**src/rtl/redirect_ctrl_if.sv**
```systemverilog
// Bundle between the flush-producing stages / IF-BPU and redirect_ctrl.
// master drives flush sources and fetch ready; slave is the controller.
interface redirect_ctrl_if #(
  parameter int CKPT_W = 16,
  parameter int RA_W   = 4,
  parameter int CNT_W  = 16
);
  logic              CP0_excOccur_w_i;
  logic [31:0]       CP0_excDest_w_i;
  logic              SBA_flush_w_i;
  logic [31:0]       SBA_erroVAddr_w_i;
  logic [31:0]       SBA_corrDest_w_i;
  logic              SBA_corrTake_w_i;
  logic [CKPT_W-1:0] SBA_checkPoint_w_i;
  logic [RA_W-1:0]   SBA_repairAction_w_i;
  logic              FBA_flush_w_i;
  logic [31:0]       FBA_erroVAddr_w_i;
  logic [31:0]       FBA_corrDest_w_i;
  logic              FBA_corrTake_w_i;
  logic [CKPT_W-1:0] FBA_checkPoint_w_i;
  logic [RA_W-1:0]   FBA_repairAction_w_i;
  logic              IF_redirectReady_w_i;

  // Handshake: a redirect transfers on any rising edge where RDC_valid_o and
  // IF_redirectReady_w_i are both high; ready is ignored while valid is low.
  logic              RDC_valid_o;
  logic [31:0]       RDC_dest_o;
  logic [1:0]        RDC_src_o;
  logic              RDC_busy_o;
  logic              RDC_bpuValid_o;
  logic [31:0]       RDC_bpuPC_o;
  logic [31:0]       RDC_bpuDest_o;
  logic              RDC_bpuTake_o;
  logic [CKPT_W-1:0] RDC_bpuCkpt_o;
  logic [RA_W-1:0]   RDC_bpuRepair_o;
  logic [CNT_W-1:0]  RDC_mispredCnt_o;
  logic              dbg_state;

  modport master (
    output CP0_excOccur_w_i, CP0_excDest_w_i,
    output SBA_flush_w_i, SBA_erroVAddr_w_i, SBA_corrDest_w_i, SBA_corrTake_w_i,
    output SBA_checkPoint_w_i, SBA_repairAction_w_i,
    output FBA_flush_w_i, FBA_erroVAddr_w_i, FBA_corrDest_w_i, FBA_corrTake_w_i,
    output FBA_checkPoint_w_i, FBA_repairAction_w_i,
    output IF_redirectReady_w_i,
    input  RDC_valid_o, RDC_dest_o, RDC_src_o, RDC_busy_o,
    input  RDC_bpuValid_o, RDC_bpuPC_o, RDC_bpuDest_o, RDC_bpuTake_o,
    input  RDC_bpuCkpt_o, RDC_bpuRepair_o, RDC_mispredCnt_o, dbg_state
  );

  modport slave (
    input  CP0_excOccur_w_i, CP0_excDest_w_i,
    input  SBA_flush_w_i, SBA_erroVAddr_w_i, SBA_corrDest_w_i, SBA_corrTake_w_i,
    input  SBA_checkPoint_w_i, SBA_repairAction_w_i,
    input  FBA_flush_w_i, FBA_erroVAddr_w_i, FBA_corrDest_w_i, FBA_corrTake_w_i,
    input  FBA_checkPoint_w_i, FBA_repairAction_w_i,
    input  IF_redirectReady_w_i,
    output RDC_valid_o, RDC_dest_o, RDC_src_o, RDC_busy_o,
    output RDC_bpuValid_o, RDC_bpuPC_o, RDC_bpuDest_o, RDC_bpuTake_o,
    output RDC_bpuCkpt_o, RDC_bpuRepair_o, RDC_mispredCnt_o, dbg_state
  );
endinterface

```
**src/rtl/redirect_ctrl.sv**
```systemverilog
// Picks the oldest pending redirect (CP0 > SBA > FBA), holds it for fetch,
// and pulses branch-predictor training when a branch redirect is accepted.
module redirect_ctrl #(
  parameter int CKPT_W = 16,
  parameter int RA_W   = 4,
  parameter int CNT_W  = 16
) (
  input  logic           clk,
  input  logic           rst,
  redirect_ctrl_if.slave bus
);
  typedef enum logic {IDLE = 1'b0, PEND = 1'b1} state_t;

  state_t            state;
  logic [1:0]        src_q;
  logic [31:0]       dest_q;
  logic [31:0]       pc_q;
  logic              take_q;
  logic [CKPT_W-1:0] ckpt_q;
  logic [RA_W-1:0]   ra_q;

  logic              bpu_valid_q;
  logic [31:0]       bpu_pc_q;
  logic [31:0]       bpu_dest_q;
  logic              bpu_take_q;
  logic [CKPT_W-1:0] bpu_ckpt_q;
  logic [RA_W-1:0]   bpu_ra_q;
  logic [CNT_W-1:0]  cnt_q;

  logic [1:0]        cand_src;
  logic [31:0]       cand_dest;
  logic [31:0]       cand_pc;
  logic              cand_take;
  logic [CKPT_W-1:0] cand_ckpt;
  logic [RA_W-1:0]   cand_ra;
  logic              accept;
  logic              capture;

  always_comb begin
    cand_src  = 2'd0;
    cand_dest = 32'd0;
    cand_pc   = 32'd0;
    cand_take = 1'b0;
    cand_ckpt = '0;
    cand_ra   = '0;
    if (bus.CP0_excOccur_w_i) begin
      cand_src  = 2'd3;
      cand_dest = bus.CP0_excDest_w_i;
    end else if (bus.SBA_flush_w_i) begin
      cand_src  = 2'd2;
      cand_dest = bus.SBA_corrDest_w_i;
      cand_pc   = bus.SBA_erroVAddr_w_i;
      cand_take = bus.SBA_corrTake_w_i;
      cand_ckpt = bus.SBA_checkPoint_w_i;
      cand_ra   = bus.SBA_repairAction_w_i;
    end else if (bus.FBA_flush_w_i) begin
      cand_src  = 2'd1;
      cand_dest = bus.FBA_corrDest_w_i;
      cand_pc   = bus.FBA_erroVAddr_w_i;
      cand_take = bus.FBA_corrTake_w_i;
      cand_ckpt = bus.FBA_checkPoint_w_i;
      cand_ra   = bus.FBA_repairAction_w_i;
    end
  end

  assign accept  = (state == PEND) && bus.IF_redirectReady_w_i;
  // A lower-or-equal candidate is younger and already flushed by the pending one.
  assign capture = (cand_src != 2'd0) &&
                   ((state == IDLE) || accept || (cand_src > src_q));

  always_ff @(posedge clk or negedge rst) begin
    if (!rst) begin
      state       <= IDLE;
      src_q       <= 2'd0;
      dest_q      <= 32'd0;
      pc_q        <= 32'd0;
      take_q      <= 1'b0;
      ckpt_q      <= '0;
      ra_q        <= '0;
      bpu_valid_q <= 1'b0;
      bpu_pc_q    <= 32'd0;
      bpu_dest_q  <= 32'd0;
      bpu_take_q  <= 1'b0;
      bpu_ckpt_q  <= '0;
      bpu_ra_q    <= '0;
      cnt_q       <= '0;
    end else begin
      bpu_valid_q <= 1'b0;
      if (accept && (src_q == 2'd1 || src_q == 2'd2)) begin
        bpu_valid_q <= 1'b1;
        bpu_pc_q    <= pc_q;
        bpu_dest_q  <= dest_q;
        bpu_take_q  <= take_q;
        bpu_ckpt_q  <= ckpt_q;
        bpu_ra_q    <= ra_q;
        cnt_q       <= cnt_q + 1'b1;
      end
      if (capture) begin
        state  <= PEND;
        src_q  <= cand_src;
        dest_q <= cand_dest;
        pc_q   <= cand_pc;
        take_q <= cand_take;
        ckpt_q <= cand_ckpt;
        ra_q   <= cand_ra;
      end else if (accept) begin
        state  <= IDLE;
        src_q  <= 2'd0;
        dest_q <= 32'd0;
      end
    end
  end

  assign bus.RDC_valid_o      = (state == PEND);
  assign bus.RDC_busy_o       = (state == PEND);
  assign bus.RDC_dest_o       = dest_q;
  assign bus.RDC_src_o        = src_q;
  assign bus.RDC_bpuValid_o   = bpu_valid_q;
  assign bus.RDC_bpuPC_o      = bpu_pc_q;
  assign bus.RDC_bpuDest_o    = bpu_dest_q;
  assign bus.RDC_bpuTake_o    = bpu_take_q;
  assign bus.RDC_bpuCkpt_o    = bpu_ckpt_q;
  assign bus.RDC_bpuRepair_o  = bpu_ra_q;
  assign bus.RDC_mispredCnt_o = cnt_q;
  assign bus.dbg_state        = state;
endmodule

```
**src/flat_wrapper.sv**
```systemverilog
// flat-port wrapper written by rule: the top's interface ports become plain ports
module redirect_ctrl_flat 
#(
  parameter int CKPT_W = 16,
  parameter int RA_W   = 4,
  parameter int CNT_W  = 16
)
  (clk, rst, bus_CP0_excOccur_w_i, bus_CP0_excDest_w_i, bus_SBA_flush_w_i, bus_SBA_erroVAddr_w_i, bus_SBA_corrDest_w_i, bus_SBA_corrTake_w_i, bus_SBA_checkPoint_w_i, bus_SBA_repairAction_w_i, bus_FBA_flush_w_i, bus_FBA_erroVAddr_w_i, bus_FBA_corrDest_w_i, bus_FBA_corrTake_w_i, bus_FBA_checkPoint_w_i, bus_FBA_repairAction_w_i, bus_IF_redirectReady_w_i, bus_RDC_valid_o, bus_RDC_dest_o, bus_RDC_src_o, bus_RDC_busy_o, bus_RDC_bpuValid_o, bus_RDC_bpuPC_o, bus_RDC_bpuDest_o, bus_RDC_bpuTake_o, bus_RDC_bpuCkpt_o, bus_RDC_bpuRepair_o, bus_RDC_mispredCnt_o, bus_dbg_state);
  redirect_ctrl_if #(.CKPT_W(CKPT_W), .RA_W(RA_W), .CNT_W(CNT_W)) bus_i ();
  input  logic clk;
  input  logic rst;
  input wire logic [$bits(bus_i.CP0_excOccur_w_i)-1:0] bus_CP0_excOccur_w_i;
  input wire logic [$bits(bus_i.CP0_excDest_w_i)-1:0] bus_CP0_excDest_w_i;
  input wire logic [$bits(bus_i.SBA_flush_w_i)-1:0] bus_SBA_flush_w_i;
  input wire logic [$bits(bus_i.SBA_erroVAddr_w_i)-1:0] bus_SBA_erroVAddr_w_i;
  input wire logic [$bits(bus_i.SBA_corrDest_w_i)-1:0] bus_SBA_corrDest_w_i;
  input wire logic [$bits(bus_i.SBA_corrTake_w_i)-1:0] bus_SBA_corrTake_w_i;
  input wire logic [$bits(bus_i.SBA_checkPoint_w_i)-1:0] bus_SBA_checkPoint_w_i;
  input wire logic [$bits(bus_i.SBA_repairAction_w_i)-1:0] bus_SBA_repairAction_w_i;
  input wire logic [$bits(bus_i.FBA_flush_w_i)-1:0] bus_FBA_flush_w_i;
  input wire logic [$bits(bus_i.FBA_erroVAddr_w_i)-1:0] bus_FBA_erroVAddr_w_i;
  input wire logic [$bits(bus_i.FBA_corrDest_w_i)-1:0] bus_FBA_corrDest_w_i;
  input wire logic [$bits(bus_i.FBA_corrTake_w_i)-1:0] bus_FBA_corrTake_w_i;
  input wire logic [$bits(bus_i.FBA_checkPoint_w_i)-1:0] bus_FBA_checkPoint_w_i;
  input wire logic [$bits(bus_i.FBA_repairAction_w_i)-1:0] bus_FBA_repairAction_w_i;
  input wire logic [$bits(bus_i.IF_redirectReady_w_i)-1:0] bus_IF_redirectReady_w_i;
  output wire logic [$bits(bus_i.RDC_valid_o)-1:0] bus_RDC_valid_o;
  output wire logic [$bits(bus_i.RDC_dest_o)-1:0] bus_RDC_dest_o;
  output wire logic [$bits(bus_i.RDC_src_o)-1:0] bus_RDC_src_o;
  output wire logic [$bits(bus_i.RDC_busy_o)-1:0] bus_RDC_busy_o;
  output wire logic [$bits(bus_i.RDC_bpuValid_o)-1:0] bus_RDC_bpuValid_o;
  output wire logic [$bits(bus_i.RDC_bpuPC_o)-1:0] bus_RDC_bpuPC_o;
  output wire logic [$bits(bus_i.RDC_bpuDest_o)-1:0] bus_RDC_bpuDest_o;
  output wire logic [$bits(bus_i.RDC_bpuTake_o)-1:0] bus_RDC_bpuTake_o;
  output wire logic [$bits(bus_i.RDC_bpuCkpt_o)-1:0] bus_RDC_bpuCkpt_o;
  output wire logic [$bits(bus_i.RDC_bpuRepair_o)-1:0] bus_RDC_bpuRepair_o;
  output wire logic [$bits(bus_i.RDC_mispredCnt_o)-1:0] bus_RDC_mispredCnt_o;
  output wire logic [$bits(bus_i.dbg_state)-1:0] bus_dbg_state;
  assign bus_i.CP0_excOccur_w_i = bus_CP0_excOccur_w_i;
  assign bus_i.CP0_excDest_w_i = bus_CP0_excDest_w_i;
  assign bus_i.SBA_flush_w_i = bus_SBA_flush_w_i;
  assign bus_i.SBA_erroVAddr_w_i = bus_SBA_erroVAddr_w_i;
  assign bus_i.SBA_corrDest_w_i = bus_SBA_corrDest_w_i;
  assign bus_i.SBA_corrTake_w_i = bus_SBA_corrTake_w_i;
  assign bus_i.SBA_checkPoint_w_i = bus_SBA_checkPoint_w_i;
  assign bus_i.SBA_repairAction_w_i = bus_SBA_repairAction_w_i;
  assign bus_i.FBA_flush_w_i = bus_FBA_flush_w_i;
  assign bus_i.FBA_erroVAddr_w_i = bus_FBA_erroVAddr_w_i;
  assign bus_i.FBA_corrDest_w_i = bus_FBA_corrDest_w_i;
  assign bus_i.FBA_corrTake_w_i = bus_FBA_corrTake_w_i;
  assign bus_i.FBA_checkPoint_w_i = bus_FBA_checkPoint_w_i;
  assign bus_i.FBA_repairAction_w_i = bus_FBA_repairAction_w_i;
  assign bus_i.IF_redirectReady_w_i = bus_IF_redirectReady_w_i;
  assign bus_RDC_valid_o = bus_i.RDC_valid_o;
  assign bus_RDC_dest_o = bus_i.RDC_dest_o;
  assign bus_RDC_src_o = bus_i.RDC_src_o;
  assign bus_RDC_busy_o = bus_i.RDC_busy_o;
  assign bus_RDC_bpuValid_o = bus_i.RDC_bpuValid_o;
  assign bus_RDC_bpuPC_o = bus_i.RDC_bpuPC_o;
  assign bus_RDC_bpuDest_o = bus_i.RDC_bpuDest_o;
  assign bus_RDC_bpuTake_o = bus_i.RDC_bpuTake_o;
  assign bus_RDC_bpuCkpt_o = bus_i.RDC_bpuCkpt_o;
  assign bus_RDC_bpuRepair_o = bus_i.RDC_bpuRepair_o;
  assign bus_RDC_mispredCnt_o = bus_i.RDC_mispredCnt_o;
  assign bus_dbg_state = bus_i.dbg_state;
  redirect_ctrl #(.CKPT_W(CKPT_W), .RA_W(RA_W), .CNT_W(CNT_W)) u_core (.clk(clk), .rst(rst), .bus(bus_i));
endmodule
```
**config.mk**
```make
export PLATFORM = asap7
export DESIGN_NAME = redirect_ctrl_flat
export DESIGN_NICKNAME = d
export VERILOG_FILES = /design/src/rtl/redirect_ctrl_if.sv /design/src/rtl/redirect_ctrl.sv /design/src/flat_wrapper.sv
export SDC_FILE = /design/constraint.sdc
export NUM_CORES = 1
export LEC_CHECK = 0
export ABC_AREA = 1
export BUFFER_PORTS_ARGS = -buffer_cell BUFx2_ASAP7_75t_R
export CAP_MARGIN = 5
export CORE_ASPECT_RATIO = 2
export CORE_MARGIN = 2
export CORE_UTILIZATION = 48
export CORNER = WC
export CTS_CLUSTER_SIZE = 16
export DETAILED_ROUTE_END_ITERATION = 7
export PLACE_DENSITY = 0.89
export SYNTH_ARGS = -nofsm -noshare
export SYNTH_HDL_FRONTEND = slang
export SYNTH_SLANG_ARGS = --single-unit
```
**constraint.sdc**
```tcl
# times in ps, capacitances in fF
create_clock -name clk -period 370 [get_ports clk]
set_input_delay 74 -clock clk [delete_from_list [all_inputs] [get_ports clk]]
set_output_delay 74 -clock clk [all_outputs]
set_load 5 [all_outputs]
```
# Yosys cells after proc, flatten, opt, wreduce, memory -nomap -nowiden
# Cells that the tools add are included.
word_totals:
  latchBits: 0
  rom_bits: 0
  ramBits: 0
  out_inout_bits: 139
  word_cells: 52
  mem_count: 0
  inputBits: 208
  ff_bits: 190
op_classes:
  eq_ne: 2
  shift: 0
  div_mod_pow: 0
  n_bitwise: 1
  n_mux: 25
  order_cmp: 1
  n_reduce_logical: 8
  mul: 0
  n_addsub: 1
ops:
  columns: ["op", "n"]
  rows:
  - ["two-way mux 32 bit", 8]
  - ["two-way mux 16 bit", 3]
  - ["adder 16 x 1 -> 16 bit (second input constant)", 1]
  - ["two-way mux 4 bit", 3]
  - ["two-way mux 2 bit", 4]
  - ["two-way mux 1 bit", 7]
  - ["nonzero test 2 bit", 2]
  - ["logical AND 1 bit", 3]
  - ["logical OR 1 bit", 3]
  - ["equality test 2 x 1 -> 1 bit (second input constant)", 1]
  - ["equality test 2 bit (second input constant)", 1]
  - ["> comparator 2 bit", 1]
  - ["NOT 1 bit", 1]

# Longest topological paths before layout
logic_depth:
  word_depth: 7
  mapped_depth: 9
  mapped_depth_nobuf: 7

# Worst setup path after synthesis
# No wires, ideal clock.
synth_path:
  path_type: "reg2reg"
  from: "register u_core.state (netlist: u_core.bus.RDC_busy_o)"
  to: "register u_core.ckpt_q[10]"
  path_slack_ps: -30.3
  t_required_ps: 331.3
  setup_time_ps: 38.7
  path_buffers: 2
  path_stages_with_launch: 9
  synth_period_minus_slack_ps: 400.3
  t_arrival_ps: 361.6
  path_cell_list: "DFFASRHQNx1 > INVx3 > NAND2x1 > AO21x2 > NOR2x2 > AOI21x1 > BUFx4f > BUFx6f > OAI21x1"
synth_via:
  elab_chain_cells: 4
  elab_cells_between_ends: 5
  classes_between: "bitwise (1); reduce/logical (4)"
synth_rtl:
  columns: ["element", "line", "source"]
  rows:
  - ["from (decl)", "redirect_ctrl.sv:14", "state_t state;"]
  - ["from (signal assigned)", "redirect_ctrl.sv:73", "state <= IDLE;"]
  - ["from (signal assigned)", "redirect_ctrl.sv:99", "state <= PEND;"]
  - ["from (signal assigned)", "redirect_ctrl.sv:107", "state <= IDLE;"]
  - ["logical AND 1 bit or NOT 1 bit (tied branches)", "redirect_ctrl.sv:66, redirect_ctrl.sv:69", null]
  - ["logical OR 1 bit (*) (2 in series)", "redirect_ctrl.sv:69", "((state == IDLE) || accept || (cand_src > src_q));"]
  - ["logical AND 1 bit (*)", "redirect_ctrl.sv:68", "assign capture = (cand_src != 2'd0) &&"]
  - ["to (signal assigned)", "redirect_ctrl.sv:104", "ckpt_q <= cand_ckpt;"]
  - ["to (decl)", "redirect_ctrl.sv:19", "logic [CKPT_W-1:0] ckpt_q;"]
# Every way passes the cells marked *; elsewhere a longest branch is shown, timed or not.
# A chain may end at the register's enable or synchronous reset.

# Worst setup path after layout
layout_path:
  from: "register u_core.src_q[1] (netlist: u_core.bus.RDC_src_o[1])"
  to: "register u_core.bpu_dest_q[24] (netlist: u_core.bus.RDC_bpuDest_o[24])"
layout_via:
  elab_chain_cells: 3
  elab_cells_between_ends: 4
  classes_between: "eq/ne (2); reduce/logical (2)"
layout_rtl:
  columns: ["element", "line", "source"]
  rows:
  - ["from (decl)", "redirect_ctrl.sv:15", "logic [1:0] src_q;"]
  - ["from (signal assigned)", "redirect_ctrl.sv:100", "src_q <= cand_src;"]
  - ["equality test 2 x 1 -> 1 bit or equality test 2 bit (tied branches)", "redirect_ctrl.sv:89", "if (accept && (src_q == 2'd1 || src_q == 2'd2)) begin"]
  - ["logical OR 1 bit (*)", "redirect_ctrl.sv:89", null]
  - ["logical AND 1 bit (*)", "redirect_ctrl.sv:89", null]
  - ["to (signal assigned)", "redirect_ctrl.sv:92", "bpu_dest_q <= dest_q;"]
  - ["to (decl)", "redirect_ctrl.sv:24", "logic [31:0] bpu_dest_q;"]
# Marks and branches as above.

==> results.toml <==
[worst_setup_path]
crit_chain = "XOR2x2 > NAND2x2 > BUFx12f > BUFx3 > BUFx6f > AO21x1"
cpMaxStageDelayCell = "DFFASRHQNx1"
path_class = "flip-flop to flip-flop"
cp.depth = 6
arrival_ps = 493
crit_end = "u_core.bus.RDC_bpuDest_o[24]$_DFFE_PN0P_"
worstReg2RegEnd = "u_core.bus.RDC_bpuDest_o[24]$_DFFE_PN0P_"
r2r_cells = 6
r2r-start = "u_core.bus.RDC_src_o[1]$_DFFE_PN0P_"
start_kind = "flip-flop"
cp.buffers_inverters = 3
crit_path_start = "u_core.bus.RDC_src_o[1]$_DFFE_PN0P_"
critical-path-max-stage-delay_ps = 117
worstSetupEndpointType = "flip-flop"
worst_ep_required_time_ps = 452
crit_fanout = 8
critPathTopFamily = "flip-flops"
rrSetupSlack_ps = -40

[timing]
hold_slack_ps = 3.36
slew_headroom_pct = 28.1
setup_violations = 194
setup_tns_ps = -4310
finalMaxSlewViolations = 0
max_freq_mhz = 2440
fin_crit_ps = 410
final-hold-violation-count = 0
fin_worst_skew_ps = 11.2
rsz0062_at_grt = "true"
fin_ws_ps = -40.3
worst_pin_slew_ps = 230
period_share_pct = 111

[layout]
fillCellCount = 1283
drive_above_1_share_pct = 45.5
final_util_pct = 70.6
num_antenna_cells = 0
syn_to_final_growth_pct = 44.5
finalInstanceArea_um2 = 220
nets = 1906

[detailed_routing]
drt_wl_total_um = 4140
num_vias = 11662
drc_errors = 0
first_iter_violations = 222
drt-pass1-iter-count = 4
vias_per_cell = 6.15
wl_per_cell_um = 2.18
ant_nets = 0

[place]
port_buffers = 346
dp.final_hpwl_um = 3110
post_dp_cell_area_um2 = 193
gp_routability_congestion = 0.574

[flow_run]
max-cap-violations = 0

[power]
p_leak_uw = 2.39
peakVddDrop_mv = 3.45
powerDensity_mw_per_mm2 = 9340

[die]
core_um2 = 311
initial_core_util_pct = 48.9
num_rows = 92
die_w_um = 16.6
die_area_um2 = 484
fp.dieH_um = 29.2
num_io_pins = 347

[status]
violations = "negative setup slack"
status = "finished with violations"

[global_routing]
grt_first_pass_wirelength_um = 6250
grt_util_m2_pct = 18.7
grt_use_total_pct = 10.1
grt_util_m4_pct = 6.04
gr-total-overflow = 0
grt_pass1_vias = 11478
grtUsagem3_pct = 21.2
grt_max_degree = 71
grt.busiest_layer = "M3"

[logic_synthesis]
synth_most_common_cell = "DFFASRHQNx1"
synth_comb_area_leader = "compound AO/OA/AOI/OAI gates"
synth_xor_area_share_pct = 1.27
synthArstFlopShare_pct = 100
synth_common_cells = "DFFASRHQNx1 (190), INVx1 (142), AO21x1 (120)"
synth_fa_ha_area_share_pct = 0
yosysTopAreaCellShare_pct = 47.4
synthCells = 1045
synth_top_area_cell = "DFFASRHQNx1"
synth_flop_cell = "DFFASRHQNx1"
synth-simple-area-share_pct = 21.2
synth.distinct_cells = 29
synth_compound_area_share_pct = 21.3
synth_area_um2 = 152
yosysWarnings = 1
ys_ff_latch = 190
synth.avg_cell_area_um2 = 0.146
synth_area_leaders = "DFFASRHQNx1 (47%), AO21x1 (6.9%), OAI21x1 (6.9%), NAND2x1 (6.2%), NOR2x1 (5.6%)"
seq_area_frac_synth_pct = 47.4

[cts]
cts_tree = "done"
clk_path_buf_depth = 2
clock_sinks = 190
insertion_delay_ps = 117
numCtsBuffers = 17
cts.clk_slew.worst_paths_ps = 22
htreeDepth = 4
clock-root-buffer = "BUFx8"

[hold_path]
hold_path_class = "input port to asynchronous set/reset pin"
placed cells by master (no fill, tap or decap), types with 2 or more instances in the layout:
cell type    instances
AOI21x1             35
OAI21x1             90
NOR3x1               2
NAND3x1              4
BUFx16f             16
NOR2x1              30
BUFx6f              38
AO22x1              53
BUFx8                5
AO21x1             120
NAND2x2             73
INVx8                3
TIEHIx1            190
BUFx3               39
BUFx4f               3
INVx2               13
XOR2x2              12
INVx1              131
NOR2x2              71
BUFx2              396
INVx5                6
BUFx12f             35
NAND2x1             86
DFFASRHQNx1        190
AND2x2              56
metal layers:
layer	vias up	part of all wire [%]	wire, um
M2	6310	31	1270
M1	4411	-	-
M5	4	4.0	166
M4	150	14	593
M6	0	0	0
M3	787	51	2110
M7	-	0	0
power by group:
group / internal (uW) / switching (uW)
logic: 395 / 556
registers: 548 / 59.1
clock network: 283 / 211
sequential cells by signal (all words and copies together), names as in the netlist:
signal                       count
u_core.ckpt_q                   16
u_core.bus.RDC_mispredCnt_o     16
u_core.ra_q                      4
u_core.bus.RDC_bpuCkpt_o        16
u_core.take_q                    1
u_core.pc_q                     32
u_core.bus.RDC_busy_o            1
u_core.bus.RDC_bpuValid_o        1
u_core.bus.RDC_dest_o           32
u_core.bus.RDC_src_o             2
u_core.bus.RDC_bpuRepair_o       4
u_core.bus.RDC_bpuPC_o          32
u_core.bus.RDC_bpuTake_o         1
u_core.bus.RDC_bpuDest_o        32
worst register-to-register path, delay by kind of cell, from the launching register on:
kind / cells / stage delay, ps
xor+xnor: 1 / 62
buf+inv: 3 / 113
flops: 1 / 117
compound gates: 1 / 29
simple gates: 1 / 54
final cells by class:
cell class | instances | area, um2 | share of cell area (%)
multi-input combinational | 640 | 72.1 | 32.8
sequential | 190 | 72.0 | 32.8
timing repair buffer | 514 | 47.9 | 21.8
tie | 190 | 8.31 | 3.78
inverter | 145 | 6.56 | 2.98
clock buffer | 20 | 5.83 | 2.65
tap | 184 | 5.37 | 2.44
clock inverter | 12 | 1.81 | 0.822
worst min path at each step:
stage                           startpoint                                 endpoint  slack, ps
3_3_place_gp   u_core.pc_q[26]$_DFFE_PN0P_              u_core.pc_q[26]$_DFFE_PN0P_         84
6_report                               rst            u_core.ckpt_q[14]$_DFFE_PN0P_          3
5_1_grt           bus_IF_redirectReady_w_i        u_core.bus.RDC_busy_o$_DFFE_PN0P_      -0.02
4_1_cts                                rst    u_core.bus.RDC_dest_o[25]$_DFFE_PN0P_          2
3_5_place_dp   u_core.pc_q[26]$_DFFE_PN0P_              u_core.pc_q[26]$_DFFE_PN0P_         85
2_1_floorplan                          rst  u_core.bus.RDC_bpuCkpt_o[0]$_DFFE_PN0P_         46
repair_timing:
| item | 4_1_cts | 5_1_grt |
|---|---|---|
| gates cloned | 12 | 5 |
| resized for setup | 180 | 76 |
| endpoints found under the hold margin | 61 | 0 |
| hold buffers | 1 | 0 |
| endpoints found under the setup margin | 236 | 212 |
| pin swaps | 5 | 7 |
| setup buffers | 50 | 17 |
through the flow:
stage	cells	worst slack, ps	power [uW]
global placement	1779	-40.4	1390
detailed placement	1779	-48.1	1400
global route	1895	-48.6	2120
finish	1895	-40.3	2050
floorplan	1234	-30.0	1160
CTS	1873	-37.4	2010
cells by family after synthesis:
family                    count (synthesis)
AOI/OAI and AO/OA                       301
DFF                                     190
buffers and inverters                   215
and+or+nand+nor                         326
xor gates and xnor gates                 12
other                                     1
Power figures use the tool's default switching activity.
